[src/rtl/nxd_responder_if.sv]
// CPU IO bus / device-ack bundle seen by the NXD responder.
// The master side is the CPU plus the OR'd device lines; the responder is the slave.
interface nxd_responder_if #(
    parameter int unsigned ADDR_WIDTH = 22,
    parameter int unsigned DATA_WIDTH = 36
);
    logic                  busREQ;
    logic                  busIO;
    logic [ADDR_WIDTH-1:0] busADDR;
    logic                  devACK;
    logic [DATA_WIDTH-1:0] devDATA;
    logic                  clrNXD;
    logic                  busACK;
    logic [DATA_WIDTH-1:0] busDATA;
    logic                  nxd;
    logic [ADDR_WIDTH-1:0] nxdADDR;

    modport master (
        output busREQ, busIO, busADDR, devACK, devDATA, clrNXD,
        input  busACK, busDATA, nxd, nxdADDR
    );

    modport slave (
        input  busREQ, busIO, busADDR, devACK, devDATA, clrNXD,
        output busACK, busDATA, nxd, nxdADDR
    );
endinterface

[src/rtl/nxd_responder.sv]
// IO bus responder: forwards device acks to the CPU and completes unclaimed IO cycles
// with zero data after a timeout, latching a sticky non-existent-device flag.
module nxd_responder #(
    parameter int unsigned TIMEOUT    = 63,
    parameter int unsigned ADDR_WIDTH = 22,
    parameter int unsigned DATA_WIDTH = 36
) (
    input  logic             clk,
    input  logic             rst,
    input  logic             clken,
    nxd_responder_if.slave   bus
);
    localparam int unsigned CntWidth = $clog2(TIMEOUT);
    localparam logic [CntWidth-1:0] CntLast = CntWidth'(TIMEOUT - 1);

    typedef enum logic [2:0] {StIdle, StWait, StAck, StNxd, StHold} state_e;

    state_e                state_q, state_d;
    logic [CntWidth-1:0]   count_q, count_d;
    logic [ADDR_WIDTH-1:0] addr_q, addr_d;
    logic                  bus_ack_q, bus_ack_d;
    logic [DATA_WIDTH-1:0] bus_data_q, bus_data_d;
    logic                  nxd_q, nxd_d;
    logic [ADDR_WIDTH-1:0] nxd_addr_q, nxd_addr_d;

    always_comb begin
        state_d    = state_q;
        count_d    = count_q;
        addr_d     = addr_q;
        bus_ack_d  = bus_ack_q;
        bus_data_d = bus_data_q;
        nxd_d      = nxd_q;
        nxd_addr_d = nxd_addr_q;
        if (clken) begin
            bus_ack_d = 1'b0;
            // Clear first so a same-edge NXD entry below overrides it.
            if (bus.clrNXD) begin
                nxd_d = 1'b0;
            end
            unique case (state_q)
                StIdle: begin
                    if (bus.busREQ && bus.busIO) begin
                        state_d = StWait;
                        count_d = '0;
                        addr_d  = bus.busADDR;
                    end
                end
                StWait: begin
                    if (!bus.busREQ) begin
                        state_d = StIdle;
                    end else if (bus.devACK) begin
                        state_d    = StAck;
                        bus_data_d = bus.devDATA;
                    end else if (count_q == CntLast) begin
                        state_d    = StNxd;
                        bus_data_d = '0;
                        nxd_d      = 1'b1;
                        nxd_addr_d = addr_q;
                    end else begin
                        count_d = count_q + CntWidth'(1);
                    end
                end
                StAck, StNxd: begin
                    bus_ack_d = 1'b1;
                    state_d   = StHold;
                end
                StHold: begin
                    // Wait for the CPU to drop the request so it is served only once.
                    if (!bus.busREQ) begin
                        state_d = StIdle;
                    end
                end
                default: state_d = StIdle;
            endcase
        end
    end

    always_ff @(posedge clk or negedge rst) begin
        if (!rst) begin
            state_q    <= StIdle;
            count_q    <= '0;
            addr_q     <= '0;
            bus_ack_q  <= 1'b0;
            bus_data_q <= '0;
            nxd_q      <= 1'b0;
            nxd_addr_q <= '0;
        end else begin
            state_q    <= state_d;
            count_q    <= count_d;
            addr_q     <= addr_d;
            bus_ack_q  <= bus_ack_d;
            bus_data_q <= bus_data_d;
            nxd_q      <= nxd_d;
            nxd_addr_q <= nxd_addr_d;
        end
    end

    assign bus.busACK  = bus_ack_q;
    assign bus.busDATA = bus_data_q;
    assign bus.nxd     = nxd_q;
    assign bus.nxdADDR = nxd_addr_q;
endmodule
[src/flat_wrapper.sv]
// flat-port wrapper written by rule: the top's interface ports become plain ports
module nxd_responder_flat 
#(
    parameter int unsigned TIMEOUT    = 63,
    parameter int unsigned ADDR_WIDTH = 22,
    parameter int unsigned DATA_WIDTH = 36
)
  (clk, rst, clken, bus_busREQ, bus_busIO, bus_busADDR, bus_devACK, bus_devDATA, bus_clrNXD, bus_busACK, bus_busDATA, bus_nxd, bus_nxdADDR);
  nxd_responder_if #(.ADDR_WIDTH(ADDR_WIDTH), .DATA_WIDTH(DATA_WIDTH)) bus_i ();
  input  logic clk;
  input  logic rst;
  input  logic clken;
  input wire logic [$bits(bus_i.busREQ)-1:0] bus_busREQ;
  input wire logic [$bits(bus_i.busIO)-1:0] bus_busIO;
  input wire logic [$bits(bus_i.busADDR)-1:0] bus_busADDR;
  input wire logic [$bits(bus_i.devACK)-1:0] bus_devACK;
  input wire logic [$bits(bus_i.devDATA)-1:0] bus_devDATA;
  input wire logic [$bits(bus_i.clrNXD)-1:0] bus_clrNXD;
  output wire logic [$bits(bus_i.busACK)-1:0] bus_busACK;
  output wire logic [$bits(bus_i.busDATA)-1:0] bus_busDATA;
  output wire logic [$bits(bus_i.nxd)-1:0] bus_nxd;
  output wire logic [$bits(bus_i.nxdADDR)-1:0] bus_nxdADDR;
  assign bus_i.busREQ = bus_busREQ;
  assign bus_i.busIO = bus_busIO;
  assign bus_i.busADDR = bus_busADDR;
  assign bus_i.devACK = bus_devACK;
  assign bus_i.devDATA = bus_devDATA;
  assign bus_i.clrNXD = bus_clrNXD;
  assign bus_busACK = bus_i.busACK;
  assign bus_busDATA = bus_i.busDATA;
  assign bus_nxd = bus_i.nxd;
  assign bus_nxdADDR = bus_i.nxdADDR;
  nxd_responder #(.TIMEOUT(TIMEOUT), .ADDR_WIDTH(ADDR_WIDTH), .DATA_WIDTH(DATA_WIDTH)) u_core (.clk(clk), .rst(rst), .clken(clken), .bus(bus_i));
endmodule
[config.mk]
export PLATFORM = ihp-sg13g2
export DESIGN_NAME = nxd_responder_flat
export DESIGN_NICKNAME = d
export VERILOG_FILES = /design/src/rtl/nxd_responder_if.sv /design/src/rtl/nxd_responder.sv /design/src/flat_wrapper.sv
export SDC_FILE = /design/constraint.sdc
export NUM_CORES = 1
export LEC_CHECK = 0
export ABC_AREA = 1
export BUFFER_PORTS_ARGS = -buffer_cell sg13g2_buf_4
export CORE_ASPECT_RATIO = 0.9
export CORE_UTILIZATION = 52
export CTS_CLUSTER_SIZE = 6
export DETAILED_ROUTE_END_ITERATION = 7
export PLACE_DENSITY = 0.82
export REMOVE_ABC_BUFFERS = 1
export SYNTH_ARGS = -nofsm -noshare
export SYNTH_HDL_FRONTEND = slang
export SYNTH_SLANG_ARGS = --single-unit
[constraint.sdc]
create_clock -name clk -period 1.41 [get_ports clk]
set_clock_uncertainty 0.15 [all_clocks]
set_input_delay 0.0705 -clock clk [delete_from_list [all_inputs] [get_ports clk]]
set_output_delay 0.0705 -clock clk [all_outputs]
set_load 0.01 [all_outputs]
==> out/metrics.cfg, run 1 <==
[outcome]
status=finished, violations left
violations=fanout limit

[yosys]
ys_top_cells_by_area=dfrbpq_1, nand2_1, o21ai_1
syn_area_per_cell_sq_um=16.9
synth_top_area_cell=dfrbpq_1
synth-seq-cells=91
syn_area_sq_um=7050
yosysUniqueCellTypes=18
netlist.area_leader.share_pct=63.3
synth_warnings=1
syn_inst=417
yosysSeqAreaShare_pct=63.3

[routing]
drcViolationCount=0
routed-wl-metal4_um=635
drt_iter0_markers=372
avgViaCountPerCell=5.67
ant_nets=0
metal2Wirelength_um=9970
firstDrtPassIters=4
wirelength_um=18900
metal3_length_um=8260
vias=3887
wl_per_cell_um=27.5

[timing]
setup_viol=0
slew_violations=0
hold_viol=0
finalWorstSetupSlack_ns=0.0177
finalCriticalPeriod_ns=1.39
fin_hold_ws_ns=0.139
timing.fmax_mhz=718
setup_tns_ns=0
period_share_pct=98.7
rsz0062_at_grt=true
max_slew_margin_pct=89.5
drv_fanout=1
worst_pin_slew_ns=0.264

[clock_tree]
htreeDepth=4
cts_tree=built
cts_root_buf=buf_4
cts.sinks=91
clk_pin_slew_ns=0.03
clock_latency_ns=0.34
cts_inserted_buffers=17
cts_buffer_depth=2

[global_route]
grt_pass1_vias=3928
grt_pass1_wl_um=28600
grt_antenna_before_repair=0
grt_util_all_layers_pct=11.1
grt_max_degree=17
grt_overflow=0

[critical_path]
critPathSlowestCell=dfrbpq_2
end_kind=flop
critPathArrivalTime_ns=1.46
critPathLaunchType=flop
crit_fanout=5
required_ns=1.48
cp_cell_sequence=inv_2 > nor3_2 > nand3_1 > buf_2 > buf_8 > a21oi_2 > buf_2 > nand3_1 > nand2_1
crit_type=reg2reg
rrSetupSlack_ns=0.02
slowest_delay_ns=0.19

[cells_and_area]
finalInstanceArea_sq_um=11100
antenna_cells=0
drive_gt1_share_pct=27.0
finalCoreUtilization_pct=85.4
fin_nets=748
fin_cells=686
areaGrowthSynthToFinish_pct=56.9

[die]
die-area_sq_um=22900
core_area_sq_um=13000
taps=0
die_height_um=145
num_io_pins=125
rows=28
initial_core_util_pct=54.4
dieWidth_um=158

[place]
dp_hpwl_um=11900
io_buffers=124
place_area_sq_um=9070
dpl.cell_count=574
gp_congestion=0.534
post-place-ws_ns=0.0168

[min_path]
hold_path.class=in2reg

[power]
power.total_mw=8.34
p_leak_nw=246
power_density_nw_per_um2=754
p_seq_share_pct=58.0
power.internal_mw=6.42
p_comb_share_pct=23.8
swShare_pct=23.0
pwr-share-clk_pct=18.2
worst_ir_drop_vdd_v=0.0107
power.switching_mw=1.92

[job]
maxCapViolations=0

-- registers in the layout, indices dropped and copies added (netlist names) --
name,cells
u_core.state_q,3
u_core.bus.busACK,1
u_core.bus.busDATA,36
u_core.bus.nxd,1
u_core.addr_q,22
u_core.count_q,6
u_core.bus.nxdADDR,22
-- final timing paths --
check	from	end	cells after the start
min in group asynchronous	rst	u_core.bus.nxdADDR[6]$_DFFE_PN0P_	2
hold / removal	bus_busADDR[16]	u_core.addr_q[16]$_DFFE_PN0P_	4
max in group asynchronous	rst	u_core.bus.busDATA[0]$_DFFE_PN0P_	4
setup reg to reg	u_core.state_q[0]$_DFFE_PN0P_	u_core.count_q[1]$_DFFE_PN0P_	9
setup / recovery	u_core.state_q[0]$_DFFE_PN0P_	u_core.count_q[1]$_DFFE_PN0P_	9
hold reg to reg	u_core.bus.nxdADDR[18]$_DFFE_PN0P_	u_core.bus.nxdADDR[18]$_DFFE_PN0P_	2
-- metal layers --
layer / track usage, % / vias up / share of wire (%)
Metal2: 28.0 / 1824 / 53
Metal3: 17.0 / 117 / 44
Metal4: 0.230 / 2 / 3.4
Metal1: - / 1944 / -
Metal5: 0 / - / 0.037
-- cell type report --
type | instances | area [sq um]
Fill cell | 390 | 1900
Clock buffer | 17 | 392
Timing Repair Buffer | 269 | 3760
Multi-Input combinational cell | 266 | 2200
Sequential cell | 91 | 4460
Inverter | 38 | 214
Clock inverter | 5 | 27.2
-- power by group through the flow --
stage | Clock [mW] | Combinational [mW] | Sequential (mW)
final | 1.52 | 1.98 | 4.83
after CTS | 1.52 | 1.82 | 4.80
after detailed placement | 0 | 1.67 | 4.83
after floorplan | 0 | 0.601 | 4.87
after global placement | 0 | 1.60 | 4.81
after global routing | 1.64 | 2.15 | 4.88
-- critical path, delay by kind of cell (launching register included) --
kind	cells	cell delay, ns
simple gates	4	0.44
buf+inv	4	0.36
flops	1	0.19
compound gates	1	0.12
-- timing repair --
action | 4_1_cts | 5_1_grt
gates resized for setup | 2 | 42
endpoints found under the hold margin | 83 | 0
setup buffers | 0 | 11
hold buffers | 81 | 0
endpoints found under the setup margin | 2 | 60
pin swaps | 1 | 11
-- kinds of logic after synthesis --
kind of cell / share of synthesized area (%)
buffers and inverters: 6.08
and+or+nand+nor: 20.4
AOI/OAI and AO/OA: 10.2
DFF: 63.3
-- synthesized netlist by cell type --
cell and n:
nand2_2 1, a21oi_2 1, nand3b_1 3, o21ai_1 55
buf_4 7, nor2_1 31, nor2b_1 2, nand3_1 17
dfrbpq_1 91, nor3_1 8, a21oi_1 23, nor4_1 1
buf_2 3, inv_4 1, buf_1 12, nand2_1 123
nor3_2 1, inv_1 37
-- cells in the final DEF, fill, tap and decap left out, drive strengths merged --
master,synthesis,routed
a21oi,24,24
buf,22,207
dfrbpq,91,91
dlygate4sd2,0,1
dlygate4sd3,0,78
inv,38,43
nand2,124,124
nand3,17,17
nand3b,3,3
nor2,31,31
nor2b,2,2
nor3,9,9
nor4,1,1
o21ai,55,55
No activity file was read; power rests on OpenSTA's default activity.
==> run 2: changes to the inputs <==
==> constraint.sdc (replaced) <==
create_clock -name clk -period 1.41 [get_ports clk]
set_clock_uncertainty 0.15 [all_clocks]
set_input_delay 0.282 -clock clk [delete_from_list [all_inputs] [get_ports clk]]
set_output_delay 0.282 -clock clk [all_outputs]
set_load 0.01 [all_outputs]
==> out/metrics.cfg, run 2 (same netlist as run 1, synthesis figures left out) <==
[cells_and_area]
layout_common_cells=buf_4, nand2_1, dfrbpq_1
areaGrowthSynthToFinish_pct=50.1
layout_commonest_cell=buf_4
n_fill_cell=456
finalCoreUtilization_pct=81.6
seqCellArea_sq_um=4460
fin_cells=663
antenna_cells=0
finalInstanceArea_sq_um=10600
fin_nets=725
drive_gt1_share_pct=25.5
multi_input_area_sq_um=2170
largest_register_ffs=36

[timing]
setup_viol=0
finalWorstSetupSlack_ns=0.0164
finalCriticalPeriod_ns=1.39
hold_viol=0
worst_pin_slew_ns=0.232
setup_tns_ns=0
max_slew_margin_pct=90.7
timing.fmax_mhz=718
drv_fanout=1
period_share_pct=98.8
slew_violations=0
fin_hold_ws_ns=0.0159

[clock_tree]
clk_pin_slew_ns=0.03
cts_tree=built
cts_root_buf=buf_4
htreeDepth=4
cts.sinks=91
clock_latency_ns=0.33
cts_buffer_depth=2
cts_inserted_buffers=17

[min_path]
hold_path.class=in2reg

[routing]
vias=3620
metal2Wirelength_um=8860
firstDrtPassIters=4
ant_nets=0
drcViolationCount=0
wl_per_cell_um=25.3
drt_iter0_markers=222
avgViaCountPerCell=5.46
routed-wl-metal4_um=400
metal3_length_um=7490
wirelength_um=16800

[place]
dpl.cell_count=574
dp_hpwl_um=11900
place_area_sq_um=9090
post-place-ws_ns=0.0477
gp_congestion=0.530
io_buffers=124

[power]
power_density_nw_per_um2=770
power.total_mw=8.15
p_leak_nw=258
worst_ir_drop_vdd_v=0.0140

[critical_path]
cp_cell_sequence=dlygate4sd3_1 > buf_4 > nand3_1 > buf_2 > a21oi_2 > buf_1 > nand3_1 > nand2_1
required_ns=1.47
end_kind=flop
critPathLaunchType=input pin
critPathSlowestCell=dlygate4sd3_1
path_buf_inv=4
cp_top_family=buffers and inverters
crit_type=in2reg
slowest_delay_ns=0.36
crit_fanout=8
critPathArrivalTime_ns=1.46
crit_top_cell=nand3_1

[die]
die-area_sq_um=22900
initial_core_util_pct=54.4
core_area_sq_um=13000
taps=0
rows=28
num_io_pins=125
die_height_um=145
dieWidth_um=158

[outcome]
status=finished, violations left
violations=fanout limit

[global_route]
grt_util_all_layers_pct=9.98
grt_pass1_wl_um=26000
grt_pass1_vias=3715
grt_antenna_before_repair=0
grt_max_degree=17
grt_overflow=0

[job]
maxCapViolations=0

[run 2: worst register-to-register path, delay by kind of cell (launching register included)]
family | cells | stage delay (ns)
compound gates | 1 | 0.15
simple gates | 4 | 0.45
flops | 1 | 0.22
buf+inv | 2 | 0.27
[run 2: path summary, 6_finish.rpt]
check                                              startpoint                                 end  slack (ns)  cells past startpoint
max in group asynchronous                                 rst   u_core.bus.busDATA[4]$_DFFE_PN0P_        0.26                      4
max                                                     clken       u_core.count_q[1]$_DFFE_PN0P_        0.02                      8
min                                           bus_devDATA[20]  u_core.bus.busDATA[20]$_DFFE_PN0P_        0.02                      3
max reg2reg                     u_core.state_q[2]$_DFFE_PN0P_       u_core.count_q[1]$_DFFE_PN0P_        0.05                      7
min reg2reg                u_core.bus.nxdADDR[10]$_DFFE_PN0P_  u_core.bus.nxdADDR[10]$_DFFE_PN0P_        0.14                      2
min in group asynchronous                                 rst        u_core.addr_q[6]$_DFFE_PN0P_        0.38                      2
[run 2: layer usage]
layer,part of all wire (%),track usage (%)
Metal5,0.042,0
Metal4,2.4,0
Metal3,45,15.4
Metal2,53,25.5
[run 2: power breakdown]
group          switching (mW)  internal [mW]
Combinational           0.894          0.939
Clock                   0.632          0.866
Sequential              0.253           4.56
Total                    1.78           6.37
[run 2: what timing repair did]
action | in CTS | in global routing
hold buffers | 59 | 0
hold endpoints to repair | 58 | 0
endpoints found under the setup margin | 0 | 56
resized for setup | 0 | 10
setup buffers | 0 | 8
[run 2: cell type report]
cell class              count  share of cell area [%]
flip-flops and latches     91                    42.2
clock buffers              17                    3.71
repair buffers            246                    31.3
clock inverters             5                   0.257
inverters                  38                    2.02
multi-input cells         266                    20.5
